### config.mk
export PLATFORM = ihp-sg13g2
export DESIGN_NAME = mem_req_arbiter
export DESIGN_NICKNAME = d
export VERILOG_FILES = /design/src/rtl/mem_req_arbiter.sv
export SDC_FILE = /design/constraint.sdc
export NUM_CORES = 1
export LEC_CHECK = 0
export BUFFER_PORTS_ARGS = -buffer_cell sg13g2_buf_4
export CORE_AREA = 18 18 439 442
export CTS_CLUSTER_DIAMETER = 80
export DETAILED_ROUTE_END_ITERATION = 8
export DIE_AREA = 0 0 457 460
export PLACE_DENSITY = 0.48
export SLEW_MARGIN = 20
export SYNTH_ARGS = -nofsm -noshare
export SYNTH_HDL_FRONTEND = slang
export SYNTH_SLANG_ARGS = --single-unit
### constraint.sdc
create_clock -name clk -period 9.9 [get_ports clk]
set_input_delay 2.97 -clock clk [delete_from_list [all_inputs] [get_ports clk]]
set_output_delay 2.97 -clock clk [all_outputs]
set_load 0.01 [all_outputs]
### src/rtl/mem_req_arbiter.sv
// mem_req_arbiter
// Shares one memory bus port between icache line fills and dcache line
// reads / write-backs. One transaction is in flight at a time. Each response
// is routed combinationally to the requester that owns the transaction.
// A WAIT phase that runs too long is aborted and flagged in the sticky err bit.

module mem_req_arbiter #(
  parameter int ADDR_W  = 15,
  parameter int LINE_W  = 256,
  parameter int TIMEOUT = 64,
  parameter int CNT_W   = 7
) (
  input  logic              clk,
  input  logic              rst,
  // icache side
  input  logic              ic_req_vld,
  input  logic [ADDR_W-1:0] ic_req_addr,
  output logic              ic_req_rd,
  output logic              ic_mem_vld,
  output logic [LINE_W-1:0] ic_mem_data,
  output logic [ADDR_W-1:0] ic_mem_addr,
  // dcache side
  input  logic              dc_req_vld,
  input  logic [ADDR_W-1:0] dc_req_addr,
  input  logic              dc_req_wr,
  input  logic [LINE_W-1:0] dc_wr_data,
  output logic              dc_req_rd,
  output logic              dc_rsp_vld,
  output logic [LINE_W-1:0] dc_rsp_data,
  // bus interface unit side
  output logic              bus_req_vld,
  output logic [ADDR_W-1:0] bus_req_addr,
  output logic              bus_req_wr,
  output logic [LINE_W-1:0] bus_wr_data,
  input  logic              bus_req_rd,
  input  logic              bus_rsp_vld,
  input  logic [LINE_W-1:0] bus_rsp_data,
  // status
  output logic              busy,
  output logic              err
);

  // Byte-offset bits inside one cache line; cleared to line-align addresses.
  localparam logic [ADDR_W-1:0] OFS_MASK = ADDR_W'(LINE_W / 8 - 1);
  // Counter value of the last WAIT cycle before the transaction is abandoned.
  localparam logic [CNT_W-1:0]  CNT_LAST = CNT_W'(TIMEOUT - 1);

  typedef enum logic [1:0] {
    IDLE  = 2'd0,
    ISSUE = 2'd1,
    WAIT  = 2'd2
  } state_t;

  state_t             state_q, state_d;
  logic               last_ic_q, last_ic_d;    // 1: icache got the last grant
  logic               owner_ic_q, owner_ic_d;  // 1: in-flight txn belongs to icache
  logic [ADDR_W-1:0]  addr_q, addr_d;          // line-aligned address
  logic               wr_q, wr_d;
  logic [LINE_W-1:0]  data_q, data_d;
  logic [CNT_W-1:0]   cnt_q, cnt_d;
  logic               err_q, err_d;

  logic               grant_ic_s;
  logic               grant_dc_s;
  logic               rsp_take_s;              // response accepted this cycle

  // Clear the byte-offset bits of an address.
  function automatic logic [ADDR_W-1:0] line_align(input logic [ADDR_W-1:0] a);
    line_align = a & ~OFS_MASK;
  endfunction

  // Round-robin arbitration in IDLE: a lone requester wins, a tie goes to
  // whichever side was not granted last.
  always_comb begin
    grant_ic_s = 1'b0;
    grant_dc_s = 1'b0;
    if ((state_q == IDLE) && !rst) begin
      if (ic_req_vld && (!dc_req_vld || !last_ic_q)) begin
        grant_ic_s = 1'b1;
      end else if (dc_req_vld) begin
        grant_dc_s = 1'b1;
      end else begin
        grant_ic_s = 1'b0;
        grant_dc_s = 1'b0;
      end
    end else begin
      grant_ic_s = 1'b0;
      grant_dc_s = 1'b0;
    end
  end

  // A bus response only counts while waiting for one.
  always_comb begin
    rsp_take_s = 1'b0;
    if (state_q == WAIT) begin
      rsp_take_s = bus_rsp_vld;
    end else begin
      rsp_take_s = 1'b0;
    end
  end

  // Next-state logic: latch the winner, hand it to the bus, wait for the
  // response or abandon it after TIMEOUT WAIT cycles.
  always_comb begin
    state_d    = state_q;
    last_ic_d  = last_ic_q;
    owner_ic_d = owner_ic_q;
    addr_d     = addr_q;
    wr_d       = wr_q;
    data_d     = data_q;
    cnt_d      = cnt_q;
    err_d      = err_q;
    case (state_q)
      IDLE: begin
        if (grant_ic_s) begin
          owner_ic_d = 1'b1;
          addr_d     = line_align(ic_req_addr);
          wr_d       = 1'b0;
          data_d     = '0;
          last_ic_d  = 1'b1;
          state_d    = ISSUE;
        end else if (grant_dc_s) begin
          owner_ic_d = 1'b0;
          addr_d     = line_align(dc_req_addr);
          wr_d       = dc_req_wr;
          data_d     = dc_wr_data;
          last_ic_d  = 1'b0;
          state_d    = ISSUE;
        end else begin
          state_d    = IDLE;
        end
      end
      ISSUE: begin
        if (bus_req_rd) begin
          cnt_d   = '0;
          state_d = WAIT;
        end else begin
          state_d = ISSUE;
        end
      end
      WAIT: begin
        if (rsp_take_s) begin
          state_d = IDLE;
        end else if (cnt_q == CNT_LAST) begin
          // The response wins a tie with the last WAIT cycle, so the abort
          // is only taken when no response is present.
          err_d   = 1'b1;
          state_d = IDLE;
        end else begin
          cnt_d   = cnt_q + CNT_W'(1);
        end
      end
      default: begin
        state_d = IDLE;
      end
    endcase
  end

  // Output decode: acceptance pulses, bus request fields and response routing.
  // Every data output is forced to zero whenever its valid is low.
  always_comb begin
    ic_req_rd    = grant_ic_s;
    dc_req_rd    = grant_dc_s;
    ic_mem_vld   = 1'b0;
    ic_mem_data  = '0;
    ic_mem_addr  = '0;
    dc_rsp_vld   = 1'b0;
    dc_rsp_data  = '0;
    bus_req_vld  = 1'b0;
    bus_req_addr = '0;
    bus_req_wr   = 1'b0;
    bus_wr_data  = '0;
    if (state_q == ISSUE) begin
      bus_req_vld  = 1'b1;
      bus_req_addr = addr_q;
      bus_req_wr   = wr_q;
      bus_wr_data  = data_q;
    end else begin
      bus_req_vld  = 1'b0;
    end
    if (rsp_take_s && owner_ic_q) begin
      ic_mem_vld  = 1'b1;
      ic_mem_data = bus_rsp_data;
      ic_mem_addr = addr_q;
    end else if (rsp_take_s) begin
      dc_rsp_vld  = 1'b1;
      // A write-back is acknowledged with an all-zero line.
      dc_rsp_data = wr_q ? '0 : bus_rsp_data;
    end else begin
      ic_mem_vld  = 1'b0;
      dc_rsp_vld  = 1'b0;
    end
  end

  // Status outputs follow the state register and the sticky error flop.
  always_comb begin
    busy = (state_q != IDLE);
    err  = err_q;
  end

  // State and latched-transaction registers; reset drops any transaction.
  always_ff @(posedge clk or posedge rst) begin
    if (rst) begin
      state_q    <= IDLE;
      last_ic_q  <= 1'b0;
      owner_ic_q <= 1'b0;
      addr_q     <= '0;
      wr_q       <= 1'b0;
      data_q     <= '0;
      cnt_q      <= '0;
      err_q      <= 1'b0;
    end else begin
      state_q    <= state_d;
      last_ic_q  <= last_ic_d;
      owner_ic_q <= owner_ic_d;
      addr_q     <= addr_d;
      wr_q       <= wr_d;
      data_q     <= data_d;
      cnt_q      <= cnt_d;
      err_q      <= err_d;
    end
  end

endmodule

* Word level (Yosys, flattened, before mapping)
Index checks and enable logic that the tools add are counted.
** Word-level totals
- Bits of input ports :: 549
- Logic and storage cells :: 66
- Register bits after elaboration :: 283
- Output and inout port bits :: 806
** Cells by class
- Mux-type cells :: 36
- Reductions and logical operators :: 14
- Add/subtract/negate cells :: 1
- Bitwise logic cells :: 1
- Equal/unequal tests :: 7
** Operators by type and width (count)
- 256-bit 2-to-1 mux :: 7
- 15-bit 2-to-1 mux :: 4
- 7-bit 2-to-1 mux :: 3
- 1-bit 2-to-1 mux :: 17
- 7-bit case mux with 2 select lines :: 1
- 7-bit by 1-bit adder with 7-bit output (second input constant) :: 1
- 7-bit by 6-bit == test with 1-bit output (second input constant) :: 1
- 2-bit 2-to-1 mux :: 3
- 2-bit != test (second input constant) :: 3
- 2-bit case mux with 3 select lines :: 1
- 2-bit nonzero test :: 3
- 4-bit AND reduction :: 1
- 1-bit logical AND :: 3
- 1-bit logical NOT :: 3
- 3-bit by 2-bit != test with 1-bit output (second input constant) :: 1
- 3-bit AND reduction :: 1
- 2-bit by 1-bit == test with 1-bit output (second input constant) :: 1
- 2-bit == test (second input constant) :: 1
- 2-bit logical NOT :: 1
- 2-bit AND reduction :: 1
- 1-bit logical OR :: 1
- 1-bit NOT :: 1

* Longest topological paths before layout
Gate-level depths: netlist of the first run.
- Word-level depth :: 8
- Gate-level depth with buffers :: 10
- Gate-level depth less buffers :: 5

* Worst setup path before layout of the first run
Ideal clock, no wire load.
- Path type :: in2out
- Start :: input bus_rsp_vld
- End :: output dc_rsp_data[100]
- Path slack :: 3284 ps
- Path buffers :: 4
- Stages :: 7
- Required time :: 6930 ps
- Data arrival time :: 3646 ps
- Path through :: buf_1 -> nand2_1 -> nor3_2 -> buf_4 -> buf_8 -> buf_8 -> and2_1
** On the way
- Word-level cells in the longest chain between the ends :: 3
- Elaborated cells between the ends (all ways) :: 4
** RTL lines
- from (decl) :: line 36 : input logic bus_rsp_vld,
- 1-bit 2-to-1 mux (*) :: line 95 : if (state_q == WAIT) begin
- 256-bit 2-to-1 mux or 1-bit logical AND (tied branches) :: line 185, 181
- 256-bit 2-to-1 mux (*) :: line 181 : if (rsp_take_s && owner_ic_q) begin
- to (decl) :: line 29 : output logic [LINE_W-1:0] dc_rsp_data,
Every way passes the cells marked *; elsewhere a longest branch is shown, timed or not.

* Worst setup path in the final report of the first run
- Start :: input bus_rsp_vld
- End :: output ic_mem_data[102]
** On the way
- Word-level cells in the longest chain between the ends :: 3
** RTL lines
- 1-bit 2-to-1 mux :: line 95
- 1-bit logical AND :: line 181
- 256-bit 2-to-1 mux :: line 181
- to (decl) :: line 20 : output logic [LINE_W-1:0] ic_mem_data,
Every way passes these cells.

==> reports/results.ini, run 1 <==
[place]
gp_congestion = 0.6786
dp_hpwl_um = 160400
portBuffers = 1334

[sta]
fin_crit_sh_pct = 77.20
clock_skew_ns = 0.01143
slew_violations = 0
tns_ns = 0
hold_violations = 0
timing.hold.ws_ns = 0.2822
fin_crit_ns = 7.643
setup_violations = 0
max-slew-margin-rel_pct = 66.74
rsz0062_at_grt = false
drv_fanout = 1
fmax_mhz = 130.8
worst_pin_slew_ns = 0.8340

[power]
swShare_pct = 25.21
powerDensity_nw_per_um2 = 102.8
p_comb_share_pct = 28.8
p_seq_share_pct = 45.6
power.internal_uw = 3982
power.switching_uw = 1345
peakVddDrop_mv = 2.959
p_clk_share_pct = 25.6
leakage_uw = 8.250

[drt]
vias = 19590
dr.pass1.iters = 5
drc = 0
drt_iter0_markers = 1443
via_per_inst = 5.583
wire_per_inst_um = 50.60
ant_nets = 0
routed_wl_um = 177600

[worst_hold_path]
hold_path.startpoint = err$_DFFE_PP0P_
hold_end = err$_DFFE_PP0P_
hp-class = register to register
worstHoldPathCells = 2

[setup_path]
reg2regPathDepth = 13
slowest_stage = and3_1
path_class = input port to output pin
required_ns = 6.93
crit_family = buffers and inverters
start_kind = input port
crit_path_frequent_cell = buf_1
regToRegEndpoint = data_q[143]$_DFFE_PP0P_
reg2reg_from = state_q[0]$_DFFE_PP0P_
worstPathCellList = buf_4 -> and3_1 -> buf_2 -> buf_1 -> buf_1 -> buf_1 -> buf_1 -> buf_1 -> and2_1 -> buf_4
cp_max_fo = 8
arrival_ns = 4.67
crit_path_max_incr_delay_ns = 0.30
crit_path_end_kind = output pin
worst-path-buf-inv = 8
r2r_slack_ns = 7.09

[clock_tree]
cts_tree = done
cts_hold_buf = 0
clkLatencyLatePin_ns = 0.29
clockBufferDepth = 3
numCtsBuffers = 50
cts_root_buffer = buf_16
h-tree-depth = 3
cts_sinks = 278
ctsResizeCount = 0
clk_pin_slew_ns = 0.03
postCtsSetupBuffers = 0

[synth]
yosys.area.top_type = dfrbpq_1
synth_top_area_share_pct = 45.23
synth.most_common_cell = and2_1
synthesis.area_um2 = 30110
synth.avg_cell_area_um2 = 15.13
synth_warnings = 1
ys_seq_area_share_pct = 45.23
synth_cells = 1990
synth_area_leaders = dfrbpq_1 45%, and2_1 27%, nand2_1 7.2%, a21o_1 5.2%, buf_8 4.6%
ys_ff_latch = 278
synthDistinctLibCells = 30
synthTopCellsByCount = 912 x and2_1, 297 x nand2_1, 278 x dfrbpq_1
synth_top_flop_cell = dfrbpq_1

[global_routing]
grt_pass1_wl_um = 225600
grt.total_usage_pct = 10.47
overflow = 0
grt_max_degree = 9
grt_pass1_vias = 20240
antenna_found_initial = 3

[final_layout]
area_growth_pct = 72.42
drive_above_1_share_pct = 40.22
final_nets = 4032
fill_cells = 11970

[floorplanning]
start_util_pct = 17.07
core_region_area_um2 = 176400
n_tap_cell = 0
rows = 111
io_pins = 1355
die_h_um = 460
die_area_um2 = 210200
die_w_um = 457

[status]
violations = fanout limit
outcome = complete, but fails checks

[run]
cap_violations = 0

registers in the layout (all words and copies together) (netlist names):
signal and count:
addr_q 10, cnt_q 7, data_q 256, err 1, owner_ic_q 1, state_q 2
wr_q 1
through the flow:
stage	power, uW	cell area [um^2]	util, %	instances	setup slack (ns)
5_1_grt	5585	51890	29.41	3505	2.105
3_3_place_gp	3997	48930	27.73	3431	2.264
6_report	5335	51910	29.42	3509	2.257
3_5_place_dp	4003	48930	27.73	3431	2.258
2_1_floorplan	3190	30170	-	1999	2.030
4_1_cts	5376	51880	29.41	3503	2.253
area by class of cell:
cell class	count	area [um^2]	share of cell area (%)
Timing Repair Buffer	1618	21430	41.28
Multi-Input combinational cell	1518	13770	26.52
Sequential cell	278	13620	26.23
Clock buffer	65	2905	5.596
Tie cell	10	72.58	0.1398
Clock inverter	7	43.55	0.08388
Inverter	7	39.92	0.07689
Antenna cell	6	32.66	0.06291
worst max path at each step:
stage                 from                      to  cells after the start
6_report       bus_rsp_vld        ic_mem_data[102]                     10
5_1_grt        bus_rsp_vld        ic_mem_data[102]                     10
4_1_cts        bus_rsp_vld         ic_mem_data[67]                     10
3_5_place_dp   bus_rsp_vld         ic_mem_data[67]                     10
3_3_place_gp   bus_rsp_vld        ic_mem_data[102]                     10
2_1_floorplan          rst  addr_q[10]$_DFFE_PP0P_                      1
layer usage:
| metal | up-vias | part of all wire, % | wire length, um | track usage, % |
|---|---|---|---|---|
| Metal5 | - | 0.072 | 127 | 0 |
| Metal4 | 16 | 6.1 | 10850 | 1.833 |
| Metal2 | 9628 | 52 | 91970 | 25.71 |
| Metal3 | 513 | 42 | 74620 | 15.53 |
| Metal1 | 9432 | - | - | - |
layout by cell type (no fill, tap or decap), types with 4 or more instances in the layout:
master | netlist | final
inv_1 | 6 | 12
o21ai_1 | 7 | 7
nand2_1 | 297 | 297
antennanp | 0 | 6
buf_16 | 0 | 63
a22oi_1 | 11 | 11
tielo | 1 | 10
buf_1 | 28 | 281
dfrbpq_1 | 278 | 278
a21oi_1 | 137 | 137
nand2b_1 | 4 | 4
buf_4 | 33 | 1334
a21o_1 | 124 | 124
and2_1 | 912 | 912
tightest hold or removal path: stages (launching register included):
cell and delay (ns):
dfrbpq_1 0.17, inv_1 0.03, o21ai_1 0.04
kinds of logic after synthesis:
group,Yosys count,share of synthesized area (%)
simple gates,1238,35.71
compound gates,279,9.966
flops,278,45.23
buf+inv,193,9.009
mux,1,0.06026
other cells,1,0.02411
power groups by stage:
stage | sequential [uW] | combinational [uW] | clock, uW
2_1_floorplan | 2410 | 783 | 0
3_3_place_gp | 2440 | 1550 | 0
3_5_place_dp | 2450 | 1550 | 0
4_1_cts | 2440 | 1560 | 1380
5_1_grt | 2480 | 1680 | 1430
6_report | 2430 | 1530 | 1370
(Power assumes the default switching activity.)
==> run 2, diff against run 1 <==
--- a/config.mk
+++ b/config.mk
@@ -6,11 +6,11 @@
 export NUM_CORES = 1
 export LEC_CHECK = 0
 export BUFFER_PORTS_ARGS = -buffer_cell sg13g2_buf_4
-export CORE_AREA = 18 18 439 442
+export CORE_AREA = 18 18 440 443
 export CTS_CLUSTER_DIAMETER = 80
 export DETAILED_ROUTE_END_ITERATION = 8
-export DIE_AREA = 0 0 457 460
-export PLACE_DENSITY = 0.48
+export DIE_AREA = 0 0 458 461
+export PLACE_DENSITY = 0.5
 export SLEW_MARGIN = 20
 export SYNTH_ARGS = -nofsm -noshare
 export SYNTH_HDL_FRONTEND = slang
==> constraint.sdc (replaced) <==
create_clock -name clk -period 6.35 [get_ports clk]
set_input_delay 1.905 -clock clk [delete_from_list [all_inputs] [get_ports clk]]
set_output_delay 1.905 -clock clk [all_outputs]
set_load 0.01 [all_outputs]
==> run 2 against run 1 <==
The flow now finishes without violations. Sequential share of layout area increased by 0.20 points. Design area down 0.74%. First-iteration DRC count up 0.55%. Worst setup slack lost 1.3 ns. Sequential power grew 56%. Routed wire length is 1.4% lower.
==> reports/results.ini, run 2 (synthesized netlist as in run 1, its figures left out) <==
[sta]
fin_crit_sh_pct = 84.91
fin_crit_ns = 5.392
rsz0062_at_grt = false  ; unchanged
fmax_mhz = 185.5
slew_violations = 0  ; unchanged
tns_ns = 0  ; unchanged
hold_violations = 0  ; unchanged
setup_violations = 0  ; unchanged
clock_skew_ns = 0.006022  ; was 0.01143 ns
max-slew-margin-rel_pct = 74.82  ; was 66.74%
worst_pin_slew_ns = 0.6313  ; was 0.8340 ns
drv_fanout = 0  ; was 1

[clock_tree]
h-tree-depth = 3  ; unchanged
numCtsBuffers = 49  ; was 50
ctsResizeCount = 0  ; unchanged
cts_sinks = 278  ; unchanged
cts_hold_buf = 0  ; unchanged
clockBufferDepth = 3  ; unchanged
cts_root_buffer = buf_16  ; unchanged
clk_pin_slew_ns = 0.02  ; was 0.03 ns
clkLatencyLatePin_ns = 0.28  ; was 0.29 ns
cts_tree = done  ; unchanged
postCtsSetupBuffers = 0  ; unchanged

[floorplanning]
io_pins = 1355  ; unchanged
n_tap_cell = 0  ; unchanged
die_area_um2 = 211100  ; was 210200 um^2
die_h_um = 461  ; was 460 um
start_util_pct = 16.87  ; was 17.07%
die_w_um = 458  ; was 457 um
core_region_area_um2 = 178400  ; was 176400 um^2
rows = 112  ; was 111

[setup_path]
cp_max_fo = 8  ; unchanged
regToRegEndpoint = data_q[237]$_DFFE_PP0P_  ; was data_q[143]$_DFFE_PP0P_
slowest_stage = nor3_2  ; was and3_1
crit_end = dc_rsp_data[92]  ; was ic_mem_data[102]
crit_path_end_kind = output pin  ; unchanged
arrival_ns = 3.49  ; was 4.67 ns
reg2reg_from = state_q[1]$_DFFE_PP0P_  ; was state_q[0]$_DFFE_PP0P_
worstPathCellList = buf_4 -> nand2_1 -> nor3_2 -> buf_4 -> buf_1 -> buf_1 -> and2_1 -> buf_4  ; was buf_4 -> and3_1 -> buf_2 -> buf_1 -> buf_1 -> buf_1 -> buf_1 -> buf_1 -> and2_1 -> buf_4
reg2regPathDepth = 11  ; was 13
r2r_slack_ns = 3.92  ; was 7.09 ns
critPathLaunch = bus_rsp_vld  ; unchanged
crit_path_frequent_cell = buf_4  ; was buf_1
crit_path_max_incr_delay_ns = 0.50  ; was 0.30 ns
start_kind = input port  ; unchanged
path_class = input port to output pin  ; unchanged
required_ns = 4.45  ; was 6.93 ns

[final_layout]
largest_register_ffs = 256  ; unchanged
regMostFlops = data_q  ; unchanged
area_growth_pct = 71.13  ; was 72.42%
final_nets = 4037  ; was 4032
fin_area_um2 = 51530  ; was 51910 um^2
final_common_cell = buf_4  ; unchanged
fill_cells = 12200  ; was 11970
diodes = 0  ; was 6
final_cell_mix = 1336 x buf_4, 912 x and2_1, 297 x nand2_1  ; was 1334 x buf_4, 912 x and2_1, 297 x nand2_1
final_util_pct = 28.88  ; was 29.42%
top_regs = data_q: 256 flops, addr_q: 10 flops, cnt_q: 7 flops  ; unchanged
drive_above_1_share_pct = 40.28  ; was 40.22%

[power]
powerDensity_nw_per_um2 = 156.6  ; was 102.8 nW/um^2
p_seq_share_pct = 47.1  ; was 45.6%
power.internal_uw = 6005  ; was 3982 uW
power.switching_uw = 2057  ; was 1345 uW
leakage_uw = 8.376  ; was 8.250 uW
swShare_pct = 25.49  ; was 25.21%
p_comb_share_pct = 29.5  ; was 28.8%
peakVddDrop_mv = 6.680  ; was 2.959 mV
p_clk_share_pct = 23.4  ; was 25.6%

[drt]
drc = 0  ; unchanged
routed_wl_um = 175200  ; was 177600 um
wire_per_inst_um = 50.07  ; was 50.60 um
ant_nets = 0  ; unchanged
drt_iter0_markers = 1451  ; was 1443
vias = 19660  ; was 19590
via_per_inst = 5.620  ; was 5.583
dr.pass1.iters = 5  ; unchanged

[global_routing]
grt-busiest-layer = Metal2  ; unchanged
use_metal3_pct = 15.12  ; was 15.53%
grtUsagemetal4_pct = 1.641  ; was 1.833%
overflow = 0  ; unchanged
grt_pass1_wl_um = 224300  ; was 225600 um
gr-usage-metal2_pct = 25.41  ; was 25.71%
grt_max_degree = 9  ; unchanged
grt_pass1_vias = 20090  ; was 20240
antenna_found_initial = 1  ; was 3
grt.total_usage_pct = 10.27  ; was 10.47%

[place]
placed_cell_area_um2 = 49000  ; was 48930 um^2
dp_hpwl_um = 158700  ; was 160400 um
portBuffers = 1334  ; unchanged
gp_congestion = 0.6654  ; was 0.6786

[status]
outcome = completed  ; was complete, but fails checks

[worst_hold_path]
hp-class = register to register  ; unchanged

[run]
cap_violations = 0  ; unchanged

[run 2: stage by stage]
step                hold WS (ns)  setup WS, ns  instances  total power (uW)
floorplan                 0.2739         1.864       1999              4948
global placement          0.2785        0.8684       3437              6236
detailed placement        0.2742        0.8272       3437              6247
CTS                       0.2830        0.8308       3498              8139
global route              0.2923        0.7367       3498              8464
finish                    0.2852        0.9583       3498              8071
[run 2: how the worst min path moves through the flow]
stage                           start  cells after the start  slack, ns                      to
6_report              err$_DFFE_PP0P_                      2       0.29         err$_DFFE_PP0P_
5_1_grt               err$_DFFE_PP0P_                      2       0.29         err$_DFFE_PP0P_
4_1_cts               err$_DFFE_PP0P_                      2       0.28         err$_DFFE_PP0P_
3_5_place_dp          err$_DFFE_PP0P_                      2       0.27         err$_DFFE_PP0P_
3_3_place_gp          err$_DFFE_PP0P_                      2       0.28         err$_DFFE_PP0P_
2_1_floorplan  addr_q[10]$_DFFE_PP0P_                      2       0.27  addr_q[10]$_DFFE_PP0P_
[run 2: worst max-delay path: cells and delay by family]
| kind | cells | cell delay (ns) |
|---|---|---|
| AND/OR/NAND/NOR | 3 | 0.72 |
| buffers and inverters | 5 | 0.85 |
[run 2: layout make-up]
class / count / area, um^2 / share of cell area [%]
Clock buffer: 57 / 2498 / 4.849
Clock inverter: 4 / 29.03 / 0.05634
Inverter: 7 / 41.73 / 0.08099
Multi-Input combinational cell: 1518 / 13770 / 26.72
Sequential cell: 278 / 13620 / 26.43
Tie cell: 10 / 72.58 / 0.1409
Timing Repair Buffer: 1624 / 21500 / 41.72
[run 2: routing by layer]
metal   wire length, um  vias to the layer above
Metal1                -                     9422
Metal2            90200                     9672
Metal3            73590                      557
Metal4            11300                        8
Metal5               63                        -
[run 2: power by group through the flow]
stage	clock network (uW)	logic (uW)	registers, uW
3_3_place_gp	0	2400	3830
6_report	1890	2380	3800
5_1_grt	1980	2600	3880
4_1_cts	1900	2420	3820
2_1_floorplan	0	1220	3730
3_5_place_dp	0	2410	3840
==> run 3, diff against run 2 <==
--- a/config.mk
+++ b/config.mk
@@ -6,11 +6,11 @@
 export NUM_CORES = 1
 export LEC_CHECK = 0
 export BUFFER_PORTS_ARGS = -buffer_cell sg13g2_buf_4
-export CORE_AREA = 18 18 440 443
+export CORE_AREA = 18 18 439 442
 export CTS_CLUSTER_DIAMETER = 80
 export DETAILED_ROUTE_END_ITERATION = 8
-export DIE_AREA = 0 0 458 461
-export PLACE_DENSITY = 0.5
+export DIE_AREA = 0 0 457 460
+export PLACE_DENSITY = 0.48
 export SLEW_MARGIN = 20
 export SYNTH_ARGS = -nofsm -noshare
 export SYNTH_HDL_FRONTEND = slang
==> constraint.sdc (replaced) <==
create_clock -name clk -period 5.3 [get_ports clk]
set_input_delay 1.59 -clock clk [delete_from_list [all_inputs] [get_ports clk]]
set_output_delay 1.59 -clock clk [all_outputs]
set_load 0.01 [all_outputs]
==> run 3 against run 2 <==
Worst hold slack better by 0.0012 ns. Worst setup slack worse by 0.32 ns. Routed wire length is 1.9% higher. Cell count is 0.14% higher. Design area hardly changed. Critical path type unchanged. Largest cell class unchanged. Highest routed layer unchanged.
==> reports/results.ini, run 3 (synthesized netlist as in run 1, its figures left out) <==
[drt]
drt_iter0_markers = 1512  ; was 1451
vias = 19930  ; was 19660
routed_wl_um = 178500  ; was 175200 um
dr.pass1.iters = 4  ; was 5
wire_per_inst_um = 50.95  ; was 50.07 um
wl_metal4_um = 12540  ; was 11300 um
drc = 0  ; unchanged
ant_nets = 0  ; unchanged
metal2_length_um = 91740  ; was 90200 um
wl_metal3_um = 73990  ; was 73590 um
via_per_inst = 5.689  ; was 5.620

[floorplanning]
die_area_um2 = 210200  ; was 211100 um^2
io_pins = 1355  ; unchanged
die_w_um = 457  ; was 458 um
start_util_pct = 17.07  ; was 16.87%
n_tap_cell = 0  ; unchanged
rows = 111  ; was 112
core_region_area_um2 = 176400  ; was 178400 um^2
die_h_um = 460  ; was 461 um

[sta]
worst_pin_slew_ns = 0.6470  ; was 0.6313 ns
tns_ns = 0  ; unchanged
fin_crit_sh_pct = 88.04
rsz0062_at_grt = false  ; unchanged
max-slew-margin-rel_pct = 74.20  ; was 74.82%
timing.hold.ws_ns = 0.2865  ; was 0.2852 ns
fmax_mhz = 214.3
drv_fanout = 0  ; unchanged
setup_violations = 0  ; unchanged
fin_ws_ns = 0.6339  ; was 0.9583 ns
hold_violations = 0  ; unchanged
fin_crit_ns = 4.666
clock_skew_ns = 0.008580  ; was 0.006022 ns
slew_violations = 0  ; unchanged

[final_layout]
drive_above_1_share_pct = 40.22  ; was 40.28%
top_regs = data_q: 256 flops, addr_q: 10 flops, cnt_q: 7 flops  ; unchanged
final_common_cell = buf_4  ; unchanged
largest_register_ffs = 256  ; unchanged
fin_area_um2 = 51550  ; was 51530 um^2
final_nets = 4043  ; was 4037
final_cell_mix = 1335 x buf_4, 912 x and2_1, 297 x nand2_1  ; was 1336 x buf_4, 912 x and2_1, 297 x nand2_1
diodes = 0  ; unchanged
area_growth_pct = 71.22  ; was 71.13%
regMostFlops = data_q  ; unchanged

[clock_tree]
clk_pin_slew_ns = 0.02  ; about the same
numCtsBuffers = 48  ; was 49
cts_tree = done  ; unchanged
cts_sinks = 278  ; unchanged
ctsResizeCount = 0  ; unchanged
cts_root_buffer = buf_16  ; unchanged
clkLatencyLatePin_ns = 0.28  ; about the same
clockBufferDepth = 3  ; unchanged
postCtsSetupBuffers = 0  ; unchanged
cts_hold_buf = 0  ; unchanged
h-tree-depth = 3  ; unchanged

[run]
cap_violations = 0  ; unchanged

[global_routing]
grt.total_usage_pct = 10.47  ; was 10.27%
antenna_found_initial = 1  ; unchanged
grt_pass1_wl_um = 226500  ; was 224300 um
grt_pass1_vias = 20080  ; was 20090
grtUsagemetal4_pct = 2.096  ; was 1.641%
use_metal3_pct = 15.29  ; was 15.12%
grt_max_degree = 9  ; unchanged
overflow = 0  ; unchanged
grt-busiest-layer = Metal2  ; unchanged
gr-usage-metal2_pct = 25.77  ; was 25.41%

[power]
peakVddDrop_mv = 12.66  ; was 6.680 mV
totalPowerFinal_uw = 9654  ; was 8071 uW
p_comb_share_pct = 29.6  ; was 29.5%
p_seq_share_pct = 47.4  ; was 47.1%
power.internal_uw = 7172  ; was 6005 uW
swShare_pct = 25.62  ; was 25.49%
p_clk_share_pct = 23.0  ; was 23.4%
power.switching_uw = 2474  ; was 2057 uW
powerDensity_nw_per_um2 = 187.3  ; was 156.6 nW/um^2
leakage_uw = 8.258  ; was 8.376 uW

[setup_path]
crit_end = dc_rsp_data[57]  ; was dc_rsp_data[92]
arrival_ns = 3.08  ; was 3.49 ns
reg2reg_from = state_q[1]$_DFFE_PP0P_  ; unchanged
regToRegEndpoint = data_q[111]$_DFFE_PP0P_  ; was data_q[237]$_DFFE_PP0P_
cp_max_fo = 8  ; unchanged
r2r_slack_ns = 2.57  ; was 3.92 ns
crit_path_end_kind = output pin  ; unchanged
path_class = input port to output pin  ; unchanged
required_ns = 3.71  ; was 4.45 ns
critPathLaunch = bus_rsp_vld  ; unchanged
reg2regPathDepth = 11  ; unchanged
start_kind = input port  ; unchanged

[place]
dp_hpwl_um = 161200  ; was 158700 um
pre_cts_slack_ns = 0.5517  ; was 0.8272 ns
portBuffers = 1334  ; unchanged
gp_congestion = 0.6755  ; was 0.6654
placed_cell_area_um2 = 49080  ; was 49000 um^2

[worst_hold_path]
hp-class = register to register  ; unchanged

[status]
outcome = completed  ; unchanged

## run 3: worst min path at each step
stage | from | to | slack (ns) | cells after the start
6_report | err$_DFFE_PP0P_ | err$_DFFE_PP0P_ | 0.29 | 2
5_1_grt | data_q[129]$_DFFE_PP0P_ | data_q[129]$_DFFE_PP0P_ | 0.31 | 2
4_1_cts | err$_DFFE_PP0P_ | err$_DFFE_PP0P_ | 0.29 | 2
3_5_place_dp | err$_DFFE_PP0P_ | err$_DFFE_PP0P_ | 0.28 | 2
3_3_place_gp | err$_DFFE_PP0P_ | err$_DFFE_PP0P_ | 0.28 | 2
2_1_floorplan | addr_q[10]$_DFFE_PP0P_ | addr_q[10]$_DFFE_PP0P_ | 0.27 | 2
## run 3: routing by layer
layer	vias to the layer above	share of wire (%)
Metal1	9447	-
Metal2	9834	51
Metal3	618	41
Metal4	28	7.0
Metal5	-	0.12
## run 3: layout make-up
class                           count  area (um^2)
Multi-Input combinational cell   1518        13770
Clock inverter                      4        23.59
Tie cell                           10        72.58
Inverter                            7        41.73
Clock buffer                       55         2451
Sequential cell                   278        13620
Timing Repair Buffer             1631        21580
Fill cell                       12010       124900
## run 3: power by group through the flow
stage | registers, uW | logic [uW] | clock network, uW
5_1_grt | 4670 | 3120 | 2330
6_report | 4580 | 2860 | 2220
3_3_place_gp | 4610 | 2890 | 0
3_5_place_dp | 4610 | 2880 | 0
4_1_cts | 4590 | 2890 | 2250
2_1_floorplan | 4470 | 1460 | 0
## run 3: metrics by stage
| step | std cells | util, % |
|---|---|---|
| after global routing | 3503 | 29.22 |
| after CTS | 3503 | 29.22 |
| after floorplan | 1999 | - |
| after global placement | 3444 | 27.82 |
| after detailed placement | 3444 | 27.82 |
| final | 3503 | 29.22 |
## run 3: critical path, cell delays in order
cell and delay, ns:
buf_4 0.09, nand2_1 0.12, nor3_2 0.48, buf_8 0.21, buf_1 0.16, buf_1 0.19, and2_1 0.13, buf_4 0.10
